This run uses the ASAP7 PDK with modified .lib files. The gates' delay, capacitance and power values were changed, so the results differ from those of the original ASAP7. The other PDK files (.lef, .gds, wire RC) are unchanged.

File: config.mk
export PLATFORM = asap7
export DESIGN_NAME = dcache_direct_mapped_flat
export DESIGN_NICKNAME = d
export VERILOG_FILES = /design/src/rtl/dcache_direct_mapped_if.sv /design/src/rtl/dcache_direct_mapped.sv /design/src/flat_wrapper.sv
export SDC_FILE = /design/constraint.sdc
export NUM_CORES = 1
export LEC_CHECK = 0
export BC_NLDM_LIB_FILES = /design/modified/asap7sc7p5t_AO_RVT_FF_nldm_211120.lib /design/modified/asap7sc7p5t_INVBUF_RVT_FF_nldm_220122.lib /design/modified/asap7sc7p5t_OA_RVT_FF_nldm_211120.lib /design/modified/asap7sc7p5t_SIMPLE_RVT_FF_nldm_211120.lib /design/modified/asap7sc7p5t_SEQ_RVT_FF_nldm_220123.lib
export BUFFER_PORTS_ARGS = -buffer_cell BUFx2_ASAP7_75t_R
export CAP_MARGIN = 0
export CORE_MARGIN = 1.5
export CORE_UTILIZATION = 54
export CORNER = BC
export DETAILED_ROUTE_END_ITERATION = 7
export HOLD_SLACK_MARGIN = 8.0
export PLACE_DENSITY_LB_ADDON = 0.12
export SLEW_MARGIN = 10
export SYNTH_ARGS = -nofsm -noshare
export SYNTH_HDL_FRONTEND = slang
export SYNTH_SLANG_ARGS = --single-unit
export TNS_END_PERCENT = 10
File: constraint.sdc
# times in ps, capacitances in fF
create_clock -name clk -period 225 [get_ports clk]
set_input_delay 0 -clock clk [delete_from_list [all_inputs] [get_ports clk]]
set_output_delay 0 -clock clk [all_outputs]
set_load 5 [all_outputs]
File: src/rtl/dcache_direct_mapped_if.sv
// Core/backing-memory bus bundle for dcache_direct_mapped.
// slave modport: the cache view (core request + memory response in, load data,
// stall and memory request out). master modport: the core + backing-memory view.
interface dcache_direct_mapped_if #(
  parameter int unsigned ADDR_WIDTH = 32,
  parameter int unsigned DATA_WIDTH = 32
);
  logic [ADDR_WIDTH-1:0] addr;
  logic [DATA_WIDTH-1:0] write_data;
  logic                  write_enable;
  logic                  read_enable;
  logic [DATA_WIDTH-1:0] read_data;
  logic                  stall;
  logic                  mem_req;
  logic                  mem_we;
  logic [ADDR_WIDTH-1:0] mem_addr;
  logic [DATA_WIDTH-1:0] mem_wdata;
  logic                  mem_ready;
  logic [DATA_WIDTH-1:0] mem_rdata;

  modport slave (
    input  addr, write_data, write_enable, read_enable, mem_ready, mem_rdata,
    output read_data, stall, mem_req, mem_we, mem_addr, mem_wdata
  );

  modport master (
    output addr, write_data, write_enable, read_enable, mem_ready, mem_rdata,
    input  read_data, stall, mem_req, mem_we, mem_addr, mem_wdata
  );
endinterface

File: src/rtl/dcache_direct_mapped.sv
// Direct-mapped, write-through, no-write-allocate data cache with one-word lines.
// Load hits return data in the same cycle; load misses and all stores raise stall
// until the backing memory answers with mem_ready.
// Ports:
//   clk, rst   clock and synchronous active-high reset
//   bus        dcache_direct_mapped_if.slave (core request/response + backing memory)
//   hit_count, miss_count  (only with DCACHE_STATS_EN) saturating 32-bit counters
// Optional feature macro: DCACHE_STATS_EN.
// stall, read_data and the mem_* outputs are combinational from the state register
// and the held core request, so hits and mem_ready completions take effect at once.
module dcache_direct_mapped #(
  parameter int unsigned N_LINES    = 16,
  parameter int unsigned ADDR_WIDTH = 32,
  parameter int unsigned DATA_WIDTH = 32
) (
  input  logic clk,
  input  logic rst,
  dcache_direct_mapped_if.slave bus
`ifdef DCACHE_STATS_EN
  ,
  output logic [31:0] hit_count,
  output logic [31:0] miss_count
`endif
);

  localparam int unsigned IDX_W = $clog2(N_LINES);
  localparam int unsigned TAG_W = ADDR_WIDTH - IDX_W - 2;

  typedef enum logic [1:0] {
    IDLE  = 2'd0,
    FILL  = 2'd1,
    WRITE = 2'd2
  } state_e;

  state_e                state_q;
  state_e                state_d;
  logic [N_LINES-1:0]    valid_q;
  logic [TAG_W-1:0]      tag_q  [N_LINES];
  logic [DATA_WIDTH-1:0] data_q [N_LINES];

  logic [IDX_W-1:0]      idx;
  logic [TAG_W-1:0]      tag;
  logic                  hit;
  logic                  fill_c;
  logic                  update_c;
  logic                  hit_event_c;
  logic                  stall_c;
  logic [DATA_WIDTH-1:0] read_data_c;
  logic                  mem_req_c;
  logic                  mem_we_c;
  logic                  unused_addr_bits;

  // Address split: byte offset bits are ignored, word accesses only.
  assign idx              = bus.addr[IDX_W+1:2];
  assign tag              = bus.addr[ADDR_WIDTH-1:IDX_W+2];
  assign hit              = valid_q[idx] && (tag_q[idx] == tag);
  assign unused_addr_bits = ^bus.addr[1:0];

  // Next state and outputs; reset forces every output to its idle value.
  always_comb begin
    state_d     = state_q;
    stall_c     = 1'b0;
    read_data_c = '0;
    mem_req_c   = 1'b0;
    mem_we_c    = 1'b0;
    fill_c      = 1'b0;
    update_c    = 1'b0;
    hit_event_c = 1'b0;
    case (state_q)
      IDLE: begin
        if (bus.write_enable) begin
          // Store wins over a simultaneous load.
          state_d = WRITE;
          stall_c = 1'b1;
        end else if (bus.read_enable && !hit) begin
          state_d = FILL;
          stall_c = 1'b1;
        end else if (bus.read_enable) begin
          read_data_c = data_q[idx];
          hit_event_c = 1'b1;
        end
      end
      FILL: begin
        mem_req_c = 1'b1;
        stall_c   = !bus.mem_ready;
        if (bus.mem_ready) begin
          // Bypass the returning word so the core advances this cycle.
          read_data_c = bus.mem_rdata;
          fill_c      = 1'b1;
          state_d     = IDLE;
        end
      end
      WRITE: begin
        mem_req_c = 1'b1;
        mem_we_c  = 1'b1;
        stall_c   = !bus.mem_ready;
        if (bus.mem_ready) begin
          update_c = hit;
          state_d  = IDLE;
        end
      end
      default: state_d = IDLE;
    endcase
    if (rst) begin
      stall_c     = 1'b0;
      read_data_c = '0;
      mem_req_c   = 1'b0;
      mem_we_c    = 1'b0;
      fill_c      = 1'b0;
      update_c    = 1'b0;
      hit_event_c = 1'b0;
    end
  end

  // State register and valid bits; reset abandons any transaction in flight.
  always_ff @(posedge clk) begin
    if (rst) begin
      state_q <= IDLE;
      valid_q <= '0;
    end else begin
      state_q <= state_d;
      if (fill_c) begin
        valid_q[idx] <= 1'b1;
      end
    end
  end

  // Tag and data arrays need no reset; valid bits qualify them.
  always_ff @(posedge clk) begin
    if (fill_c) begin
      tag_q[idx]  <= tag;
      data_q[idx] <= bus.mem_rdata;
    end else if (update_c) begin
      data_q[idx] <= bus.write_data;
    end
  end

  assign bus.stall     = stall_c;
  assign bus.read_data = read_data_c;
  assign bus.mem_req   = mem_req_c;
  assign bus.mem_we    = mem_we_c;
  assign bus.mem_addr  = {bus.addr[ADDR_WIDTH-1:2], 2'b00};
  assign bus.mem_wdata = bus.write_data;

`ifdef DCACHE_STATS_EN
  // Saturating hit/miss counters.
  always_ff @(posedge clk) begin
    if (rst) begin
      hit_count  <= '0;
      miss_count <= '0;
    end else begin
      if (hit_event_c && (hit_count != 32'hFFFF_FFFF)) begin
        hit_count <= hit_count + 32'd1;
      end
      if (fill_c && (miss_count != 32'hFFFF_FFFF)) begin
        miss_count <= miss_count + 32'd1;
      end
    end
  end
`endif

endmodule

File: src/flat_wrapper.sv
// flat-port wrapper written by rule: the top's interface ports become plain ports
module dcache_direct_mapped_flat 
#(
  parameter int unsigned N_LINES    = 16,
  parameter int unsigned ADDR_WIDTH = 32,
  parameter int unsigned DATA_WIDTH = 32
)
  (clk, rst, bus_addr, bus_write_data, bus_write_enable, bus_read_enable, bus_mem_ready, bus_mem_rdata, bus_read_data, bus_stall, bus_mem_req, bus_mem_we, bus_mem_addr, bus_mem_wdata);
  dcache_direct_mapped_if #(.ADDR_WIDTH(ADDR_WIDTH), .DATA_WIDTH(DATA_WIDTH)) bus_i ();
  input  logic clk;
  input  logic rst;
  input wire logic [$bits(bus_i.addr)-1:0] bus_addr;
  input wire logic [$bits(bus_i.write_data)-1:0] bus_write_data;
  input wire logic [$bits(bus_i.write_enable)-1:0] bus_write_enable;
  input wire logic [$bits(bus_i.read_enable)-1:0] bus_read_enable;
  input wire logic [$bits(bus_i.mem_ready)-1:0] bus_mem_ready;
  input wire logic [$bits(bus_i.mem_rdata)-1:0] bus_mem_rdata;
  output wire logic [$bits(bus_i.read_data)-1:0] bus_read_data;
  output wire logic [$bits(bus_i.stall)-1:0] bus_stall;
  output wire logic [$bits(bus_i.mem_req)-1:0] bus_mem_req;
  output wire logic [$bits(bus_i.mem_we)-1:0] bus_mem_we;
  output wire logic [$bits(bus_i.mem_addr)-1:0] bus_mem_addr;
  output wire logic [$bits(bus_i.mem_wdata)-1:0] bus_mem_wdata;
  assign bus_i.addr = bus_addr;
  assign bus_i.write_data = bus_write_data;
  assign bus_i.write_enable = bus_write_enable;
  assign bus_i.read_enable = bus_read_enable;
  assign bus_i.mem_ready = bus_mem_ready;
  assign bus_i.mem_rdata = bus_mem_rdata;
  assign bus_read_data = bus_i.read_data;
  assign bus_stall = bus_i.stall;
  assign bus_mem_req = bus_i.mem_req;
  assign bus_mem_we = bus_i.mem_we;
  assign bus_mem_addr = bus_i.mem_addr;
  assign bus_mem_wdata = bus_i.mem_wdata;
  dcache_direct_mapped #(.N_LINES(N_LINES), .ADDR_WIDTH(ADDR_WIDTH), .DATA_WIDTH(DATA_WIDTH)) u_core (.clk(clk), .rst(rst), .bus(bus_i));
endmodule
File: asap7_excerpts/config.mk
# From asap7/config.mk (excerpt)
# A value set with ?= is a default, which the design's own settings replace.
export DONT_USE_CELLS          = *x1p*_ASAP7* *xp*_ASAP7*
export DONT_USE_CELLS          += SDF* ICG*
export PLACE_DENSITY ?= 0.60
export MIN_ROUTING_LAYER       ?= M2
export MIN_CLK_ROUTING_LAYER   ?= M4
export MAX_ROUTING_LAYER       ?= M7
File: asap7_excerpts/tech.lef
# From asap7/lef/asap7_tech_1x_201209.lef (excerpt)
LAYER M2
  TYPE ROUTING ;
  DIRECTION HORIZONTAL ;
  WIDTH 0.018 ;
  PITCH 0.045 0.036 ;
END M2
LAYER M3
  TYPE ROUTING ;
  DIRECTION VERTICAL ;
  PITCH 0.036 ;
  WIDTH 0.018 ;
END M3
LAYER M4
  TYPE ROUTING ;
  DIRECTION HORIZONTAL ;
  PITCH 0.048 ;
  WIDTH 0.024 ;
END M4
LAYER M5
  TYPE ROUTING ;
  DIRECTION VERTICAL ;
  PITCH 0.048 ;
  WIDTH 0.024 ;
END M5
LAYER M6
  TYPE ROUTING ;
  DIRECTION HORIZONTAL ;
  PITCH 0.064 ;
  WIDTH 0.032 ;
END M6
LAYER M7
  TYPE ROUTING ;
  DIRECTION VERTICAL ;
  PITCH 0.064 ;
  WIDTH 0.032 ;
  TYPE ROUTING ;
  DIRECTION VERTICAL ;
END M7
# From asap7/lef/asap7sc7p5t_28_R_1x_220121a.lef (excerpt)
SITE asap7sc7p5t
  CLASS CORE ;
  SIZE 0.054 BY 0.270 ;
END asap7sc7p5t
File: asap7_excerpts/setRC.tcl
# From asap7/setRC.tcl (excerpt)
# kohm/um and fF/um, for estimates until the routed wires are extracted.
set_layer_rc -layer M2 -resistance 4.62311E-02 -capacitance 1.84542E-01
set_layer_rc -layer M3 -resistance 3.63251E-02 -capacitance 1.53955E-01
set_layer_rc -layer M4 -resistance 2.03083E-02 -capacitance 1.89434E-01
set_layer_rc -layer M5 -resistance 1.93005E-02 -capacitance 1.71593E-01
set_layer_rc -layer M6 -resistance 1.18619E-02 -capacitance 1.76146E-01
set_layer_rc -layer M7 -resistance 1.25311E-02 -capacitance 1.47030E-01
set_wire_rc -signal -resistance 3.23151E-02 -capacitance 1.73323E-01
set_wire_rc -clock -resistance 5.13971E-02 -capacitance 1.44549E-01
File: asap7_excerpts/modified/cells.lib
/* modified .lib (not the original values) */
/* Excerpt of the modified library that the flow read. Cells: for some kinds of gate, the type with
   the most instances after synthesis of the first run. It also covers part of the worst setup path
   after layout of the first run. Some of that path's arcs have their delay table, with only the
   index points near the path's slews and loads. Of an arc's conditions, only those that set its
   delay on the path are kept. Further tables are examples, with their first few index points only.
   Units and nominal conditions, the same in each file, are given once. Everything else is left out.
   */
/* /design/modified/asap7sc7p5t_AO_RVT_FF_nldm_211120.lib (modified) */
library (asap7sc7p5t_AO_RVT_FF_nldm_211120) {
  delay_model : table_lookup;
  capacitive_load_unit (1,ff);
  leakage_power_unit : "1pW";
  time_unit : "1ps";
  voltage_unit : "1V";
  input_threshold_pct_fall : 50;
  input_threshold_pct_rise : 50;
  nom_voltage : 0.77;
  output_threshold_pct_fall : 50;
  output_threshold_pct_rise : 50;
  slew_lower_threshold_pct_fall : 10;
  slew_lower_threshold_pct_rise : 10;
  slew_upper_threshold_pct_fall : 90;
  slew_upper_threshold_pct_rise : 90;
  lu_table_template (delay_template_7x7_x1) {
    variable_1 : input_net_transition;
    variable_2 : total_output_net_capacitance;
  }
  power_lut_template (power_template_7x7_x1) {
    variable_1 : input_transition_time;
    variable_2 : total_output_net_capacitance;
  }
  cell (AO22x2_ASAP7_75t_R) {
    area : 0.1458;
    pin (Y) {
      direction : output;
      function : "(A1 * A2) + (B1 * B2)";
      max_capacitance : 92.16;
      timing () {
        related_pin : "B1";
        timing_sense : positive_unate;
        timing_type : combinational;
        when : "(!A1 * A2 * B2)";
        cell_rise (delay_template_7x7_x1) {
          index_1 ("5, 10, 20");
          index_2 ("1.44, 2.88");
          values ( \
            "8.84559, 10.3293", \
            "9.36354, 10.8441", \
            "10.3589, 11.8438" \
          );
        }
      }
    }
    pin (A1) {
      direction : input;
      capacitance : 0.423801;
    }
    pin (A2) {
      direction : input;
      capacitance : 0.460608;
    }
    pin (B1) {
      direction : input;
      capacitance : 0.450942;
    }
    pin (B2) {
      direction : input;
      capacitance : 0.480087;
    }
  }
  cell (AOI22x1_ASAP7_75t_R) {
    area : 0.1458;
    leakage_power () {
      value : 268.72;
    }
    pin (Y) {
      direction : output;
      function : "(!A1 * !B1) + (!A1 * !B2) + (!A2 * !B1) + (!A2 * !B2)";
      max_capacitance : 46.08;
      internal_power () {
        related_pin : "B2";
        when : "(!A1 * !A2 * B1)";
        rise_power (power_template_7x7_x1) {
          index_1 ("5, 10, 20");
          index_2 ("0.72, 1.44");
          values ( \
            "0.442877, 0.448503", \
            "0.433992, 0.439779", \
            "0.42824, 0.431163" \
          );
        }
      }
    }
    pin (A1) {
      direction : input;
      capacitance : 0.887193;
    }
    pin (A2) {
      direction : input;
      capacitance : 0.98787;
    }
    pin (B1) {
      direction : input;
      capacitance : 0.816361;
    }
    pin (B2) {
      direction : input;
      capacitance : 0.923934;
    }
  }
}
/* /design/modified/asap7sc7p5t_INVBUF_RVT_FF_nldm_220122.lib (modified) */
library (asap7sc7p5t_INVBUF_RVT_FF_nldm_211120) {
  lu_table_template (delay_template_7x7_x1) {
    variable_1 : input_net_transition;
    variable_2 : total_output_net_capacitance;
  }
  cell (BUFx2_ASAP7_75t_R) {
    area : 0.0729;
    leakage_power () {
      value : 127.859;
    }
    pin (Y) {
      direction : output;
      function : "A";
      max_capacitance : 92.16;
    }
    pin (A) {
      direction : input;
      capacitance : 0.519338;
    }
  }
  cell (BUFx3_ASAP7_75t_R) {
    area : 0.08748;
    pin (Y) {
      direction : output;
      function : "A";
      max_capacitance : 92.16;
      timing () {
        related_pin : "A";
        timing_sense : positive_unate;
        timing_type : combinational;
        cell_fall (delay_template_7x7_x1) {
          index_1 ("5, 10");
          index_2 ("1.44, 2.88, 5.76, 11.52");
          values ( \
            "6.69642, 7.58214, 9.07615, 11.7149", \
            "7.58406, 8.47044, 9.96072, 12.6005" \
          );
        }
      }
    }
    pin (A) {
      direction : input;
      capacitance : 0.624162;
    }
  }
  cell (INVx1_ASAP7_75t_R) {
    area : 0.04374;
    leakage_power () {
      value : 40.1179;
    }
    pin (Y) {
      direction : output;
      function : "!A";
      max_capacitance : 46.08;
      timing () {
        related_pin : "A";
        timing_sense : negative_unate;
        timing_type : combinational;
        cell_rise (delay_template_7x7_x1) {
          index_1 ("5, 10");
          index_2 ("0.72, 1.44, 2.88");
          values ( \
            "4.68473, 6.46604, 9.95413", \
            "6.01789, 7.98289, 11.4553" \
          );
        }
      }
    }
    pin (A) {
      direction : input;
      capacitance : 0.519624;
    }
  }
}
/* /design/modified/asap7sc7p5t_OA_RVT_FF_nldm_211120.lib (modified) */
library (asap7sc7p5t_OA_RVT_FF_nldm_211120) {
  lu_table_template (delay_template_7x7_x1) {
    variable_1 : input_net_transition;
    variable_2 : total_output_net_capacitance;
  }
  cell (OA211x2_ASAP7_75t_R) {
    area : 0.11664;
    leakage_power () {
      value : 268.083;
    }
    pin (Y) {
      direction : output;
      function : "(A1 * B * C) + (A2 * B * C)";
      max_capacitance : 92.16;
      timing () {
        related_pin : "B";
        timing_sense : positive_unate;
        timing_type : combinational;
        when : "(A1 * A2 * C)";
        cell_fall (delay_template_7x7_x1) {
          index_1 ("5, 10");
          index_2 ("1.44, 2.88, 5.76");
          values ( \
            "15.3425, 17.0699, 19.8137", \
            "16.2927, 18.0181, 20.7682" \
          );
        }
      }
    }
    pin (A1) {
      direction : input;
      capacitance : 0.557401;
    }
    pin (A2) {
      direction : input;
      capacitance : 0.587532;
    }
    pin (B) {
      direction : input;
      capacitance : 0.450128;
    }
    pin (C) {
      direction : input;
      capacitance : 0.460679;
    }
  }
}
/* /design/modified/asap7sc7p5t_SIMPLE_RVT_FF_nldm_211120.lib (modified) */
library (asap7sc7p5t_SIMPLE_RVT_FF_nldm_250407) {
  lu_table_template (delay_template_7x7) {
    variable_1 : input_net_transition;
    variable_2 : total_output_net_capacitance;
  }
  power_lut_template (power_template_7x7) {
    variable_1 : input_transition_time;
    variable_2 : total_output_net_capacitance;
  }
  cell (AND3x1_ASAP7_75t_R) {
    area : 0.08748;
    cell_leakage_power : 116.068;
    leakage_power () {
      value : 116.068;
    }
    pin (Y) {
      direction : output;
      function : "(A * B * C)";
      max_capacitance : 46.08;
      timing () {
        related_pin : "A";
        timing_sense : positive_unate;
        timing_type : combinational;
        cell_rise (delay_template_7x7) {
          index_1 ("5, 10");
          index_2 ("0.72, 1.44");
          values ( \
            "10.743, 12.4891", \
            "11.5995, 13.3358" \
          );
        }
      }
    }
    pin (A) {
      direction : input;
      capacitance : 0.509591;
    }
    pin (B) {
      direction : input;
      capacitance : 0.477709;
    }
    pin (C) {
      direction : input;
      capacitance : 0.503425;
    }
  }
  cell (NAND2x1_ASAP7_75t_R) {
    area : 0.08748;
    cell_leakage_power : 153.348;
    leakage_power () {
      value : 153.348;
    }
    pin (Y) {
      direction : output;
      function : "(!A) + (!B)";
      max_capacitance : 46.08;
      timing () {
        related_pin : "B";
        timing_sense : negative_unate;
        timing_type : combinational;
        cell_rise (delay_template_7x7) {
          index_1 ("5, 10");
          index_2 ("0.72, 1.44");
          values ( \
            "3.55088, 4.73789", \
            "4.44821, 5.65234" \
          );
        }
      }
      internal_power () {
        related_pin : "B";
        rise_power (power_template_7x7) {
          index_1 ("5, 10, 20");
          index_2 ("0.72, 1.44, 2.88");
          values ( \
            "0.199424, 0.218035, 0.235063", \
            "0.181886, 0.198033, 0.216814", \
            "0.175686, 0.185346, 0.198305" \
          );
        }
      }
    }
    pin (A) {
      direction : input;
      capacitance : 1.06819;
    }
    pin (B) {
      direction : input;
      capacitance : 1.06974;
    }
  }
  cell (NOR2x1_ASAP7_75t_R) {
    area : 0.08748;
    cell_leakage_power : 112.389;
    leakage_power () {
      value : 112.389;
    }
    pin (Y) {
      direction : output;
      function : "(!A * !B)";
      max_capacitance : 46.08;
      timing () {
        related_pin : "B";
        timing_sense : negative_unate;
        timing_type : combinational;
        cell_rise (delay_template_7x7) {
          index_1 ("10, 20, 40");
          index_2 ("0.72, 1.44");
          values ( \
            "5.80709, 7.44978", \
            "7.20381, 9.40297", \
            "9.07505, 11.9336" \
          );
        }
      }
    }
    pin (A) {
      direction : input;
      capacitance : 0.740819;
    }
    pin (B) {
      direction : input;
      capacitance : 0.750849;
    }
  }
  cell (OR3x1_ASAP7_75t_R) {
    area : 0.08748;
    cell_leakage_power : 135.42;
    leakage_power () {
      value : 135.42;
    }
    pin (Y) {
      direction : output;
      function : "(A) + (B) + (C)";
      max_capacitance : 46.08;
      timing () {
        related_pin : "C";
        timing_sense : positive_unate;
        timing_type : combinational;
        cell_fall (delay_template_7x7) {
          index_1 ("5, 10");
          index_2 ("1.44, 2.88");
          values ( \
            "16.5132, 19.6651", \
            "17.167, 20.318" \
          );
        }
      }
    }
    pin (A) {
      direction : input;
      capacitance : 0.575252;
    }
    pin (B) {
      direction : input;
      capacitance : 0.539605;
    }
    pin (C) {
      direction : input;
      capacitance : 0.568716;
    }
  }
  cell (TIELOx1_ASAP7_75t_R) {
    area : 0.04374;
    cell_leakage_power : 2.87775;
    leakage_power () {
      value : 2.87775;
    }
    pin (L) {
      direction : output;
      function : "0";
    }
  }
  cell (XNOR2x2_ASAP7_75t_R) {
    area : 0.16038;
    pin (Y) {
      direction : output;
      function : "(A * B) + (!A * !B)";
      max_capacitance : 92.16;
      timing () {
        related_pin : "B";
        timing_sense : negative_unate;
        timing_type : combinational;
        when : "!A";
        cell_fall (delay_template_7x7) {
          index_1 ("5, 10");
          index_2 ("1.44, 2.88");
          values ( \
            "21.6128, 23.8961", \
            "22.6689, 24.9477" \
          );
        }
      }
    }
    pin (A) {
      direction : input;
      capacitance : 1.11471;
    }
    pin (B) {
      direction : input;
      capacitance : 1.04477;
    }
  }
  cell (XOR2x2_ASAP7_75t_R) {
    area : 0.16038;
    cell_leakage_power : 249.198;
    leakage_power () {
      value : 249.198;
    }
    pin (Y) {
      direction : output;
      function : "(A * !B) + (!A * B)";
      max_capacitance : 92.16;
    }
    pin (A) {
      direction : input;
      capacitance : 1.0257;
    }
    pin (B) {
      direction : input;
      capacitance : 1.11419;
    }
  }
}
/* /design/modified/asap7sc7p5t_SEQ_RVT_FF_nldm_220123.lib (modified) */
library (asap7sc7p5t_SEQ_RVT_FF_nldm_220123) {
  lu_table_template (delay_template_7x7) {
    variable_1 : input_net_transition;
    variable_2 : total_output_net_capacitance;
  }
  power_lut_template (passive_power_template_7x1) {
    variable_1 : input_transition_time;
  }
  cell (DFFHQNx1_ASAP7_75t_R) {
    area : 0.2916;
    leakage_power () {
      value : 221.526;
    }
    pin (QN) {
      direction : output;
      function : "IQN";
      max_capacitance : 46.08;
      timing () {
        related_pin : "CLK";
        timing_sense : non_unate;
        timing_type : rising_edge;
        cell_rise (delay_template_7x7) {
          index_1 ("5, 10, 20");
          index_2 ("0.72, 1.44, 2.88");
          values ( \
            "30.717, 33.7484, 38.7049", \
            "32.1483, 35.1436, 40.1057", \
            "34.4814, 37.5147, 42.4703" \
          );
        }
      }
    }
    pin (CLK) {
      direction : input;
      capacitance : 0.391508;
      internal_power () {
        when : "(!D * !QN)";
        fall_power (passive_power_template_7x1) {
          index_1 ("5, 10");
          values ( \
            "0.525555, 0.521313" \
          );
        }
      }
    }
    pin (D) {
      direction : input;
      capacitance : 0.466012;
    }
    ff (IQN,IQNN) {
      clocked_on : "CLK";
      next_state : "!D";
    }
  }
}
Results with the modified .lib:
* Word level (Yosys, flattened, before mapping)
Memories as Yosys holds them, arrays and structs flattened.
Index checks and enable logic that the tools add are counted.
** Operators by class
- Muxes and demuxes :: 34
- Magnitude comparators :: 2
- Reduce and logical (&&, ||, !) cells :: 8
- Bitwise gates (word level) :: 2
- Equality and inequality tests :: 5
** Operators with widths (number)
- two-way mux 32 bit :: 6
- one-hot mux 32 bit (2 select lines) :: 1
- equality test 26 bit :: 1
- two-way mux 1 bit :: 20
- OR 16 bit :: 1
- two-way mux 2 bit :: 3
- < comparator 4 x 5 -> 1 bit, second input constant :: 1
- binary-select mux 1 bit (select 4 bit) :: 1
- demux 1 bit (select 4 bit) :: 1
- >= comparator 4 x 1 -> 1 bit, second input constant :: 1
- one-hot mux 2 bit (2 select lines) :: 1
- logical AND 1 bit :: 3
- inequality test 3 x 2 -> 1 bit, second input constant :: 1
- equality test 2 x 1 -> 1 bit, second input constant :: 1
- equality test 2 bit, second input constant :: 1
- logical NOT 1 bit :: 2
- logical NOT 2 bit :: 1
- inequality test 2 x 1 -> 1 bit, second input constant :: 1
- one-hot mux 1 bit (2 select lines) :: 1
- AND reduction 2 bit :: 1
- OR reduction 2 bit :: 1
- OR 1 bit :: 1
** Word-level totals
- Output and inout bits :: 99
- Word-level logic and storage cells :: 55
- Bits in writable memories :: 928
- Input port bits :: 101
- Memories kept :: 2
- Register bits after elaboration :: 18
** Memories
- u_core.data_q :: depth 16, width 32, rd ports 1, clocked after memory_dff 0, wr ports 1, RTL line dcache_direct_mapped.sv:39 : logic [DATA_WIDTH-1:0] data_q [N_LINES];
- u_core.tag_q :: depth 16, width 26, rd ports 1, clocked after memory_dff 0, wr ports 1, RTL line dcache_direct_mapped.sv:38 : logic [TAG_W-1:0] tag_q [N_LINES];

* Logic depth before layout (Yosys ltp)
Gate-level depths: netlist of the first run.
- Word-level depth :: 10
- Depth in mapped cells :: 17
- Mapped depth without buffers :: 10

* Worst setup path after synthesis of the first run
No wires, ideal clock.
- Path type :: reg-to-reg
- From :: memory u_core.tag_q[15][4] in the netlist's numbering
- To :: memory u_core.data_q[3][0]
- Stages on the path, launching flop included :: 14
- Setup time :: 13.8 ps
- Data arrival time :: 201.5 ps
- Slack :: 9.7 ps
- Path buffers :: 3
- Period minus slack after synthesis :: 215.3 ps
- Data required time :: 211.2 ps
- Cell sequence :: DFFHQNx1 -> NAND2x1 -> OA211x2 -> OA21x2 -> OA211x2 -> OR3x1 -> OR5x1 -> OR4x1 -> OR5x1 -> BUFx3 -> AO21x1 -> BUFx3 -> BUFx6f -> AOI22x1
** On the way
- Cells in the longest elaborated chain, start to end :: 10
- Elaborated cells on any way between the ends :: 11
- Those cells by class :: 1 x eq/ne; 7 x mux; 1 x bitwise; 1 x reduce/logical; 1 x memory
** Ends and longest elaborated chain
- start, declared :: RTL line dcache_direct_mapped.sv:38
- memory (16 x 26 bit) *
- equality test 26 bit * :: RTL line dcache_direct_mapped.sv:56 : assign hit = valid_q[idx] && (tag_q[idx] == tag);
- logical AND 1 bit * :: RTL line dcache_direct_mapped.sv:56
- two-way mux 1 bit * :: RTL line dcache_direct_mapped.sv:97 : if (bus.mem_ready) begin
- two-way mux 1 bit * :: RTL line dcache_direct_mapped.sv:69 : case (state_q)
- two-way mux 1 bit * :: RTL line dcache_direct_mapped.sv:104 : if (rst) begin
- two-way mux 1 bit * :: RTL line dcache_direct_mapped.sv:133 : end else if (update_c) begin
- two-way mux 1 bit * :: RTL line dcache_direct_mapped.sv:130 : if (fill_c) begin
- two-way mux 1 bit (not written as such) * :: RTL line dcache_direct_mapped.sv:134 : data_q[idx] <= bus.write_data;
- two-way mux 32 bit (no line) / OR 1 bit (equally long branches)
- end, declared :: RTL line dcache_direct_mapped.sv:39
Mark *: on every way between the ends. The rest lies on a longest branch, timed or not.

* Worst setup path after layout of the first run
- From :: memory u_core.tag_q[11][12] in the netlist's numbering
- To :: output port bus_read_data[12]
** On the way
- Cells in the longest elaborated chain, start to end :: 9
** Ends and longest elaborated chain
- memory (16 x 26 bit)
- equality test 26 bit :: RTL line dcache_direct_mapped.sv:56
- logical AND 1 bit :: RTL line dcache_direct_mapped.sv:56
- logical NOT 1 bit :: RTL line dcache_direct_mapped.sv:75 : end else if (bus.read_enable && !hit) begin
- logical AND 1 bit :: RTL line dcache_direct_mapped.sv:75
- two-way mux 32 bit :: RTL line dcache_direct_mapped.sv:75
- two-way mux 32 bit :: RTL line dcache_direct_mapped.sv:71 : if (bus.write_enable) begin
- one-hot mux 32 bit (2 select lines) :: RTL line dcache_direct_mapped.sv:69
- two-way mux 32 bit :: RTL line dcache_direct_mapped.sv:104
- end, declared :: RTL line flat_wrapper.sv:18 : output wire logic [$bits(bus_i.read_data)-1:0] bus_read_data;
Every way passes these cells.

* Use of the excerpt's cells after synthesis of the first run
** Cells by type
- DFFHQNx1 :: number 946, area of all instances 275.854 µm²
- NAND2x1 :: number 538, area of all instances 47.064 µm²
- AOI22x1 :: number 512, area of all instances 74.650 µm²
- BUFx2 :: number 466, area of all instances 33.971 µm²
- INVx1 :: number 448, area of all instances 19.596 µm²
- OA211x2 :: number 402, area of all instances 46.889 µm²
- NOR2x1 :: number 275, area of all instances 24.057 µm²
- AND3x1 :: number 141, area of all instances 12.335 µm²
- OR3x1 :: number 92, area of all instances 8.048 µm²
- BUFx3 :: number 40, area of all instances 3.499 µm²
- XOR2x2 :: number 13, area of all instances 2.085 µm²
- XNOR2x2 :: number 6, area of all instances 0.962 µm²
- TIELOx1 :: number 1, area of all instances 0.044 µm²
- types not in the excerpt (27) :: number 1001, area of all instances 102.322 µm²
- all cells :: number 4881, area of all instances 651.376 µm²

* Worst setup path after layout of the first run, arc by arc
Extracted parasitics: loads include the wires, and delays are computed at the effective capacitance, not at the whole load.
** Launch
- Path type :: reg-to-output
- Clock arrival at the launching flip-flop :: 41.5 ps
** Arc by arc
- DFFHQNx1 :: timing arc CLK -> QN, edge in and out rise -> rise, input wire delay 0.0 ps, slew at the input 7.7 ps, output load 1.80 fF, cell delay 35.7 ps, output arrival 77.2 ps
- NAND2x1 :: timing arc A -> Y, edge in and out rise -> fall, input wire delay 0.1 ps, slew at the input 17.9 ps, output load 0.49 fF, cell delay 3.9 ps, output arrival 81.2 ps
- OA211x2 :: timing arc B -> Y, edge in and out fall -> fall, input wire delay 0.0 ps, slew at the input 4.6 ps, output load 0.96 fF, cell delay 14.7 ps, output arrival 95.9 ps
- OR3x1 :: timing arc C -> Y, edge in and out fall -> fall, input wire delay 0.1 ps, slew at the input 5.9 ps, output load 1.64 fF, cell delay 17.0 ps, output arrival 113.0 ps
- NAND2x1 :: timing arc B -> Y, edge in and out fall -> rise, input wire delay 0.2 ps, slew at the input 9.9 ps, output load 1.17 fF, cell delay 5.1 ps, output arrival 118.3 ps
- XNOR2x2 :: timing arc B -> Y, edge in and out rise -> fall, input wire delay 0.1 ps, slew at the input 7.0 ps, output load 2.19 fF, cell delay 23.0 ps, output arrival 141.4 ps
- OA31x2 :: timing arc A1 -> Y, edge in and out fall -> fall, input wire delay 0.6 ps, slew at the input 9.7 ps, output load 0.53 fF, cell delay 9.9 ps, output arrival 151.9 ps
- OR5x1 :: timing arc D -> Y, edge in and out fall -> fall, input wire delay 0.0 ps, slew at the input 4.4 ps, output load 0.82 fF, cell delay 23.2 ps, output arrival 175.1 ps
- BUFx3 :: timing arc A -> Y, edge in and out fall -> fall, input wire delay 0.1 ps, slew at the input 8.7 ps, output load 3.84 fF, cell delay 8.2 ps, output arrival 183.4 ps
- OR4x1 :: timing arc A -> Y, edge in and out fall -> fall, input wire delay 1.2 ps, slew at the input 7.0 ps, output load 2.78 fF, cell delay 21.4 ps, output arrival 206.0 ps
- NOR2x1 :: timing arc B -> Y, edge in and out fall -> rise, input wire delay 0.7 ps, slew at the input 15.8 ps, output load 1.31 fF, cell delay 8.2 ps, output arrival 215.0 ps
- BUFx6f :: timing arc A -> Y, edge in and out rise -> rise, input wire delay 0.1 ps, slew at the input 10.5 ps, output load 12.09 fF, cell delay 7.8 ps, output arrival 222.8 ps
- BUFx6f :: timing arc A -> Y, edge in and out rise -> rise, input wire delay 6.0 ps, slew at the input 20.4 ps, output load 6.38 fF, cell delay 9.1 ps, output arrival 238.0 ps
- AO22x2 :: timing arc B1 -> Y, edge in and out rise -> rise, input wire delay 1.2 ps, slew at the input 6.9 ps, output load 2.36 fF, cell delay 9.8 ps, output arrival 249.0 ps
- BUFx6f :: timing arc A -> Y, edge in and out rise -> rise, input wire delay 0.5 ps, slew at the input 7.5 ps, output load 6.12 fF, cell delay 7.1 ps, output arrival 256.6 ps
** At the end point
- Data arrival time :: 257.7 ps
- Data required time :: 225.0 ps
- Slack :: -32.7 ps

Results with the modified .lib:
==> results of run 1 <==
[layout make-up]
class | instances | area [sq um]
Fill cell | 6097 | 449
Clock inverter | 9 | 0.933
Inverter | 451 | 19.8
Timing Repair Buffer | 1321 | 114
Tie cell | 2 | 0.0875
Multi-Input combinational cell | 2914 | 310
Tap cell | 321 | 9.36
Sequential cell | 946 | 276
Clock buffer | 79 | 19.3
[registers in the layout, summed over array words and instances, names as in the netlist]
signal / count
u_core.tag_q: 416
u_core.valid_q: 16
u_core.state_q: 2
u_core.data_q: 512
[power by group]
part	switching, uW	leakage [uW]	internal, uW
clock	1890	0.0282	1340
sequential	232	0.183	5040
combinational	926	0.737	793
total	3050	0.948	7170
[Yosys cell counts, types with 2 or more instances]
cell type | number | share of area
DFFHQNx1 | 946 | 0.42
NAND2x1 | 538 | 0.072
AOI22x1 | 512 | 0.11
AO21x1 | 507 | 0.068
BUFx2 | 466 | 0.052
INVx1 | 448 | 0.030
OA211x2 | 402 | 0.072
NOR2x1 | 275 | 0.037
AND3x1 | 141 | 0.019
OA21x2 | 103 | 0.016
OR3x1 | 92 | 0.012
BUFx6f | 58 | 0.013
OAI21x1 | 56 | 0.010
AND2x2 | 51 | 0.0068
OR2x2 | 41 | 0.0055
BUFx3 | 40 | 0.0054
OAI22x1 | 36 | 0.0081
AO22x1 | 35 | 0.0071
OR4x1 | 25 | 0.0039
AO33x2 | 14 | 0.0031
AO32x1 | 13 | 0.0023
XOR2x2 | 13 | 0.0032
AOI21x1 | 12 | 0.0021
OA33x2 | 11 | 0.0025
AND4x1 | 6 | 0.00094
XNOR2x2 | 6 | 0.0015
BUFx4f | 5 | 0.00090
OR5x1 | 5 | 0.00090
AO221x1 | 3 | 0.00067
AOI211x1 | 3 | 0.00081
NOR3x1 | 3 | 0.00074
OA31x2 | 3 | 0.0010
AND5x1 | 2 | 0.00036
AO211x2 | 2 | 0.00072
INVx4 | 2 | 0.00027
OA222x2 | 2 | 0.00054
[layout by cell type, fill, tap and decap left out, types with 51 or more instances in the layout]
master / netlist / layout
AND3x1: 141 / 141
AOI22x1: 512 / 512
DFFHQNx1: 946 / 946
AO21x1: 507 / 494
AND2x2: 51 / 51
BUFx2: 466 / 867
OA211x2: 402 / 402
BUFx3: 40 / 281
OA21x2: 103 / 103
BUFx6f: 58 / 179
OR3x1: 92 / 92
NAND2x1: 538 / 538
OAI21x1: 56 / 56
INVx1: 448 / 448
NOR2x1: 275 / 275
[through the flow]
stage,hold slack [ps],std cells
6_report,11.4,6043
5_1_grt,9.33,6043
4_1_cts,8.09,5993
3_5_place_dp,5.85,5184
3_3_place_gp,5.72,5184
2_1_floorplan,-6.30,4882
[tightest hold or removal path, stage by stage]
cell	delay, ps
BUFx2	6
BUFx2	6
BUFx2	7
BUFx2	7
BUFx2	7
BUFx2	6
BUFx2	7
OAI22x1	6
BUFx6f	7
AOI22x1	4
[worst paths after layout]
| kind | startpoint | end | slack (ps) |
|---|---|---|---|
| worst min register to register | u_core.data_q[4][25] | u_core.data_q[4][25] | 27 |
| worst min-delay path | bus_write_data[20] | u_core.data_q[3][20] | 11 |
| worst max register to register | u_core.tag_q[10][23] | u_core.data_q[2][28] | -16 |
| worst max-delay path | u_core.tag_q[11][12] | bus_read_data[12] | -33 |
[metal layers]
layer  part of all wire  up-vias
M1                    -    18400
M2                 0.34    27900
M3                 0.51     3721
M4                 0.12      480
M5                0.035       10
M6              0.00022        4
M7              0.00038        -
[what timing repair did]
action                                 4_1_cts  5_1_grt
setup buffers                                3       53
cloned                                       1        7
pin swaps                                   12       98
endpoints found under the hold margin      946        0
hold buffers                               717        0
resized for setup                           82       82
setup endpoints to repair                   50      529
[logic make-up (layout without fill, tap and decap cells)]
logic type             Yosys count  in the layout  synth area share
AO/OA/AOI/OAI                 1714           1714             0.310
buffers and inverters         1020           1860             0.102
AND/OR/NAND/NOR               1181           1181             0.160
XOR/XNOR                        19             19           0.00468
other                            1              2         0.0000672
flip-flops                     946            946             0.423
==> flow_metrics.env, run 1 <==
export IMPL_status="finished, violations left"
export IMPL_violations="negative setup slack"
export IMPL_crit_type="register to output pin"
export IMPL_io_buffers=195
export IMPL_core_sq_um=1200
export IMPL_fmax_mhz=3880
export IMPL_rsz0062_at_grt="yes"
export IMPL_final_cell_area_sq_um=749
export IMPL_synth_cells=4881
export IMPL_drt_iter0_markers=1223
export IMPL_ant_nets=0
export IMPL_synth_warnings=1
export IMPL_routed_wl_um=18500
export IMPL_placed_area_sq_um=667
export IMPL_maxSlewViolCount=0
export IMPL_avgViaCountPerCell=8.36
export IMPL_gr_max_usage_layer="M2"
export IMPL_cp_common_cell="BUFx6f"
export IMPL_grt_max_degree=101
export IMPL_start_kind="register"
export IMPL_setup_tns_ps=-4211
export IMPL_diodes=0
export IMPL_final_hold_viol_count=0
export IMPL_gp_congestion=0.579
export IMPL_path_cells="NAND2x1, OA211x2, OR3x1, NAND2x1, XNOR2x2, OA31x2, OR5x1, BUFx3, OR4x1, NOR2x1, BUFx6f, BUFx6f, AO22x2, BUFx6f"
export IMPL_synth_avg_cell_area_sq_um=0.133
export IMPL_areaGrowthSynthToFinish_pct=15.0
export IMPL_m4_wirelength_um=2140
export IMPL_final_core_util=0.625
export IMPL_preCtsSetupSlack_ps=-2.64
export IMPL_worstPathRequired_ps=225
export IMPL_tightest_slew_ps=248
export IMPL_cts_sinks=946
export IMPL_grtUsageTotal=0.148
export IMPL_drive_gt1_frac=0.366
export IMPL_dr_pass1_iters=4
export IMPL_m3_length_um=9390
export IMPL_path_clk_slew_ps=16
export IMPL_setup_ws_ps=-32.7
export IMPL_ios=200
export IMPL_crit_buf_inv=4
export IMPL_m3_usage=0.321
export IMPL_p_leak_uw=0.948
export IMPL_grt_pass1_vias=44000
export IMPL_critPathSlowestCell="DFFHQNx1"
export IMPL_worstPathMaxFanout=7
export IMPL_critPathTopFamily="simple AND/OR/NAND/NOR gates"
export IMPL_vias=50500
export IMPL_timing_final_crit_share=1.15
export IMPL_synth_seq_cells=946
export IMPL_setup_viol=530
export IMPL_wl_m2_um=6310
export IMPL_cts_root_buf="BUFx8"
export IMPL_grt_pass1_wl_um=26500
export IMPL_ys_flop_type="DFFHQNx1"
export IMPL_ys_seq_area_frac=0.423
export IMPL_period_needed_ps=258
export IMPL_die_area_sq_um=1420
export IMPL_gr_total_overflow=0
export IMPL_rr_worst_depth=14
export IMPL_vdd_ir_drop_max_mv=7.06
export IMPL_hold_class="input port to register"
export IMPL_cap_violations=0
export IMPL_clk_latency_ps=43
export IMPL_cts_buffer_depth=3
export IMPL_endpoint_kind="output pin"
export IMPL_async_reset_ff_frac=0
export IMPL_hpwl_um=10500
export IMPL_die_y_um=37.7
export IMPL_cp_depth=14
export IMPL_gr_usage_m2=0.339
export IMPL_wire_per_inst_um=3.06
export IMPL_die_w_um=37.7
export IMPL_max_stage_delay_ps=36
export IMPL_row_count=128
export IMPL_synth_cell_types=40
export IMPL_finalPower_uw=10200
export IMPL_power_density_nw_per_um2=13600
export IMPL_cts_buffers=48
export IMPL_synth_area_sq_um=651
export IMPL_htree_levels=2
export IMPL_cts_tree="done"
export IMPL_fin_nets=5785
export IMPL_use_m4=0.0235
export IMPL_drc=0
export IMPL_hold_depth=10
export IMPL_clock_skew_final_ps=5.69
export IMPL_arrival_ps=258
export IMPL_slew_headroom=0.225
export IMPL_initial_core_util=0.544
Power figures use the tool's default switching activity.
==> inputs of run 2 (changes only) <==
CORE_ASPECT_RATIO = 0.9   (was default)
Results with the modified .lib:
==> run 2 against run 1 <==
The run ends with max-slew violations, negative setup slack unresolved. Wire length grew 0.12%. Fmax shrank 1.3%. Combinational power is essentially flat.
==> flow_metrics.env, run 2 (same netlist as run 1, synthesis figures left out) <==
export IMPL_violations="max-slew violations, negative setup slack"
export IMPL_power_density_nw_per_um2=13700
export IMPL_m3_length_um=8680
export IMPL_grtUsageTotal=0.149
export IMPL_diodes=0
export IMPL_reg_top3="u_core.data_q: 512 flops, u_core.tag_q: 416 flops, u_core.valid_q: 16 flops"
export IMPL_worstPathRequired_ps=225
export IMPL_gr_total_overflow=0
export IMPL_final_cell_area_sq_um=741
export IMPL_fmax_mhz=3830
export IMPL_dp_cells=5134
export IMPL_wire_per_inst_um=3.11
export IMPL_p_leak_uw=0.934
export IMPL_setup_ws_ps=-36.2
export IMPL_die_y_um=35.9
export IMPL_final_cell_mix="DFFHQNx1, BUFx2, NAND2x1, AOI22x1, AO21x1"
export IMPL_final_core_util=0.621
export IMPL_initial_core_util=0.545
export IMPL_preCtsSetupSlack_ps=-8.95
export IMPL_htree_levels=2
export IMPL_endpoint_kind="output pin"
export IMPL_min_from="bus_write_data[18]"
export IMPL_path_clk_slew_ps=12
export IMPL_clk_latency_ps=45
export IMPL_clkPwrFrac=0.314
export IMPL_slew_headroom=-0.0218
export IMPL_r2r_start="u_core.tag_q[14][14]"
export IMPL_cts_buffer_depth=3
export IMPL_die_w_um=39.6
export IMPL_cts_root_buf="BUFx8"
export IMPL_cts_buffers=48
export IMPL_vdd_ir_drop_max_mv=6.53
export IMPL_dr_pass1_iters=6
export IMPL_grt_pass1_wl_um=26700
export IMPL_final_hold_viol_count=0
export IMPL_seqPwrFrac=0.518
export IMPL_layout_commonest_cell="DFFHQNx1"
export IMPL_arrival_ps=261
export IMPL_row_count=121
export IMPL_die_area_sq_um=1420
export IMPL_drc=0
export IMPL_cap_violations=0
export IMPL_hpwl_um=10800
export IMPL_tightest_slew_ps=327
export IMPL_p_sw_uw=3080
export IMPL_m4_wirelength_um=2610
export IMPL_hold_class="input port to register"
export IMPL_rsz0062_at_grt="yes"
export IMPL_routed_wl_um=18500
export IMPL_worstPathMaxFanout=13
export IMPL_comb_power_share=0.168
export IMPL_internal_power_uw=7100
export IMPL_largest_register="u_core.data_q"
export IMPL_maxSlewViolCount=32
export IMPL_avgViaCountPerCell=8.46
export IMPL_drt_iter0_markers=1277
export IMPL_final_instance_count_excl_fill=5949
export IMPL_clock_skew_final_ps=7.82
export IMPL_areaGrowthSynthToFinish_pct=13.8
export IMPL_setup_viol=525
export IMPL_r2r_end="u_core.data_q[1][7]"
export IMPL_placed_area_sq_um=663
export IMPL_crit_type="register to output pin"
export IMPL_drive_gt1_frac=0.359
export IMPL_wl_m2_um=6840
export IMPL_gp_congestion=0.601
export IMPL_hold_depth=10
export IMPL_grt_max_degree=107
export IMPL_timing_final_crit_share=1.16
export IMPL_ant_nets=0
export IMPL_cts_tree="done"
export IMPL_setup_tns_ps=-3984
export IMPL_vias=50400
export IMPL_period_needed_ps=261
export IMPL_r2r_setup_slack_ps=-13
export IMPL_min_to="u_core.data_q[1][18]"
export IMPL_start_kind="register"
export IMPL_status="finished, violations left"
export IMPL_core_sq_um=1190
export IMPL_largest_reg_flops=512
export IMPL_grt_pass1_vias=43200
export IMPL_ios=200
export IMPL_rr_worst_depth=13
export IMPL_cts_sinks=946
export IMPL_swShare=0.303
export IMPL_io_buffers=195
export IMPL_fin_nets=5712
## run 2: cell types whose count changed in the layout (fill, tap and decap cells not counted), sizes merged
cell / change
INV: +9
BUF: -85
## run 2: final cells by class
cell class | instances | area [sq um]
multi-input cells | 2914 | 310
clock buffers | 67 | 17.9
repair buffers | 1248 | 107
inverters | 451 | 19.8
well taps | 303 | 8.84
tie cells | 2 | 0.0875
clock inverters | 18 | 1.78
flip-flops and latches | 946 | 276
fillers | 6002 | 453
## run 2: power groups by stage
stage / clock [uW] / combinational (uW) / sequential (uW)
after floorplan: 0 / 1230 / 5350
after global placement: 0 / 1460 / 5370
after detailed placement: 0 / 1470 / 5370
after CTS: 3200 / 1670 / 5290
after global routing: 3360 / 1780 / 5280
final: 3200 / 1710 / 5270
## run 2: what timing repair did
action,CTS,global route
hold buffers,702,0
pin swaps,18,41
setup buffers,10,16
cloned,3,3
setup endpoints to repair,486,544
endpoints found under the hold margin,946,0
resized for setup,96,77
## run 2: worst max-delay path: stages (launching register included)
cell	delay, ps
DFFHQNx1	37
NAND2x1	4
OA211x2	15
AO21x1	11
AO21x1	8
AO32x1	12
OR5x1	26
OR4x1	23
OR4x1	25
NOR2x1	8
BUFx6f	7
BUFx12f	7
AO22x2	12
BUFx6f	7
## run 2: worst max-delay path by stage
| stage | start | to | slack [ps] |
|---|---|---|---|
| after floorplan | u_core.tag_q[15][4] | u_core.data_q[3][0] | 10 |
| after global placement | bus_addr[2] | u_core.data_q[7][6] | -8 |
| after detailed placement | bus_addr[2] | u_core.data_q[2][6] | -9 |
| after CTS | u_core.tag_q[10][12] | bus_stall | -36 |
| after global routing | u_core.tag_q[15][12] | bus_read_data[9] | -40 |
| final | u_core.tag_q[14][14] | bus_read_data[25] | -36 |
## run 2: per-layer routing
metal / share of wire / global-route usage
M2: 0.37 / 0.376
M3: 0.47 / 0.294
M4: 0.14 / 0.0364
M5: 0.021 / 0.0215
M6: 0 / 0
M7: 0 / 0
## run 2: per-stage QoR
stage	total power (uW)	hold slack, ps
after global placement	6840	4.64
after detailed placement	6840	4.78
after CTS	10200	8.20
after global routing	10400	9.91
after floorplan	6580	-6.30
final	10200	12.2
==> inputs of run 3 (changes only) <==
CORE_ASPECT_RATIO = 1.1   (was 0.9)
PLACE_DENSITY = 0.81   (was default)
PLACE_DENSITY_LB_ADDON = default   (was 0.12)
Results with the modified .lib:
==> run 3 against run 2 <==
The flow still finishes with violations (max-slew violations, negative setup slack). Sequential power is essentially flat. Critical path depth shrank 4. Combinational power is essentially flat. Critical endpoint is now bus_read_data[19]. Highest routed layer is now M6.
==> flow_metrics.env, run 3 (same netlist as run 1, synthesis figures left out) <==
export IMPL_die_y_um=39.4
export IMPL_ios=200
export IMPL_worstPathRequired_ps=225
export IMPL_reg_top3="u_core.data_q: 512 flops, u_core.tag_q: 416 flops, u_core.valid_q: 16 flops"
export IMPL_cts_sinks=946
export IMPL_grtUsageTotal=0.145
export IMPL_cts_buffer_depth=3
export IMPL_gr_total_overflow=0
export IMPL_avgViaCountPerCell=8.55
export IMPL_status="finished, violations left"
export IMPL_initial_core_util=0.544
export IMPL_slew_headroom=-0.251
export IMPL_die_w_um=36.1
export IMPL_hold_depth=9
export IMPL_finalPower_uw=10300
export IMPL_vias=51200
export IMPL_hold_class="input port to register"
export IMPL_fin_nets=5719
export IMPL_clkPwrFrac=0.323
export IMPL_htree_levels=2
export IMPL_setup_ws_ps=-45.8
export IMPL_cts_buffers=48
export IMPL_swShare=0.300
export IMPL_final_core_util=0.622
export IMPL_comb_power_share=0.166
export IMPL_r2r_start="u_core.tag_q[10][12]"
export IMPL_final_hold_viol_count=0
export IMPL_routed_wl_um=18200
export IMPL_row_count=134
export IMPL_layout_commonest_cell="DFFHQNx1"
export IMPL_setup_viol=536
export IMPL_fmax_mhz=3690
export IMPL_clk_latency_ps=46
export IMPL_internal_power_uw=7220
export IMPL_whs_ps=11.3
export IMPL_rr_worst_depth=14
export IMPL_timing_final_crit_share=1.20
export IMPL_endpoint_kind="output pin"
export IMPL_drive_gt1_frac=0.359
export IMPL_r2r_setup_slack_ps=-13
export IMPL_arrival_ps=271
export IMPL_worstPathMaxFanout=136
export IMPL_cts_root_buf="BUFx8"
export IMPL_drc=0
export IMPL_fillers=5268
export IMPL_grt_max_degree=137
export IMPL_placed_area_sq_um=664
export IMPL_diodes=0
export IMPL_tightest_slew_ps=400
export IMPL_largest_reg_flops=512
export IMPL_min_to="u_core.data_q[2][0]"
export IMPL_power_density_nw_per_um2=13800
export IMPL_clock_skew_final_ps=8.59
export IMPL_cap_violations=0
export IMPL_dp_cells=5147
export IMPL_io_buffers=195
export IMPL_drt_iter0_markers=1476
export IMPL_largest_register="u_core.data_q"
export IMPL_grt_pass1_vias=44600
export IMPL_cts_tree="done"
export IMPL_wire_per_inst_um=3.03
export IMPL_core_sq_um=1200
export IMPL_ant_nets=0
export IMPL_hpwl_um=9920
export IMPL_final_cell_mix="DFFHQNx1, BUFx2, NAND2x1, AOI22x1, AO21x1"
export IMPL_violations="max-slew violations, negative setup slack"
export IMPL_start_kind="input port"
export IMPL_path_clk_slew_ps=8
export IMPL_rsz0062_at_grt="yes"
export IMPL_die_area_sq_um=1420
export IMPL_final_instance_count_excl_fill=5990
export IMPL_period_needed_ps=271
export IMPL_dr_pass1_iters=5
export IMPL_vdd_ir_drop_max_mv=7.46
export IMPL_min_from="bus_write_data[0]"
export IMPL_r2r_end="u_core.data_q[10][28]"
export IMPL_final_cell_area_sq_um=745
export IMPL_p_leak_uw=0.940
export IMPL_crit_type="input port to output pin"
export IMPL_gp_congestion=0.591
export IMPL_grt_pass1_wl_um=26100
export IMPL_p_sw_uw=3090
export IMPL_maxSlewViolCount=100
export IMPL_seqPwrFrac=0.511
export IMPL_areaGrowthSynthToFinish_pct=14.4
-- run 3: critical path, stage by stage --
cell and delay (ps):
BUFx8 11, BUFx6f 11, BUFx6f 13, OA211x2 47
OR3x1 17, AND3x1 8, AO21x1 9, AO22x1 10
BUFx3 9
-- run 3: routing by layer --
metal | vias to the layer above | global-route usage | wire [um]
M7 | - | 0 | 0
M5 | 5 | 0.0330 | 652
M2 | 27500 | 0.322 | 5460
M1 | 18300 | - | -
M6 | 0 | 0 | 5
M3 | 4890 | 0.311 | 9170
M4 | 558 | 0.0350 | 2870
-- run 3: how the worst max path moves through the flow --
stage	start	end	slack, ps	cells past startpoint
floorplan	u_core.tag_q[15][4]	u_core.data_q[3][0]	10	13
global placement	bus_addr[3]	u_core.data_q[3][15]	-2	15
detailed placement	bus_addr[3]	u_core.data_q[1][4]	-5	15
CTS	u_core.tag_q[6][0]	bus_stall	-32	11
global route	u_core.tag_q[10][12]	bus_stall	-37	11
finish	bus_addr[3]	bus_read_data[19]	-46	9
-- run 3: cell type report --
cell class              count  area, sq um  area share
clock buffers              69         19.4      0.0260
clock inverters            17         1.84     0.00247
inverters                 451         19.8      0.0266
multi-input cells        2914          310       0.416
flip-flops and latches    946          276       0.370
well taps                 336         9.80      0.0131
tie cells                   2       0.0875    0.000117
repair buffers           1255          109       0.146
-- run 3: what timing repair did --
item | 4_1_cts | 5_1_grt
endpoints found under the setup margin | 33 | 511
pin swaps | 7 | 82
endpoints found under the hold margin | 946 | 0
gates resized for setup | 57 | 97
setup buffers | 4 | 41
hold buffers | 706 | 0
gates cloned | 0 | 11
-- run 3: power groups by stage --
| stage | clock network [uW] | registers, uW | logic, uW |
|---|---|---|---|
| 2_1_floorplan | 0 | 5350 | 1230 |
| 3_3_place_gp | 0 | 5370 | 1440 |
| 3_5_place_dp | 0 | 5370 | 1450 |
| 4_1_cts | 3300 | 5290 | 1650 |
| 5_1_grt | 3470 | 5280 | 1780 |
| 6_report | 3340 | 5270 | 1710 |
-- run 3: per-stage QoR --
stage          setup slack, ps  TNS, ps
3_5_place_dp             -5.24     -675
3_3_place_gp             -1.95    -35.2
6_report                 -45.8    -4356
4_1_cts                  -31.7     -889
5_1_grt                  -36.9    -5665
2_1_floorplan             9.66        0
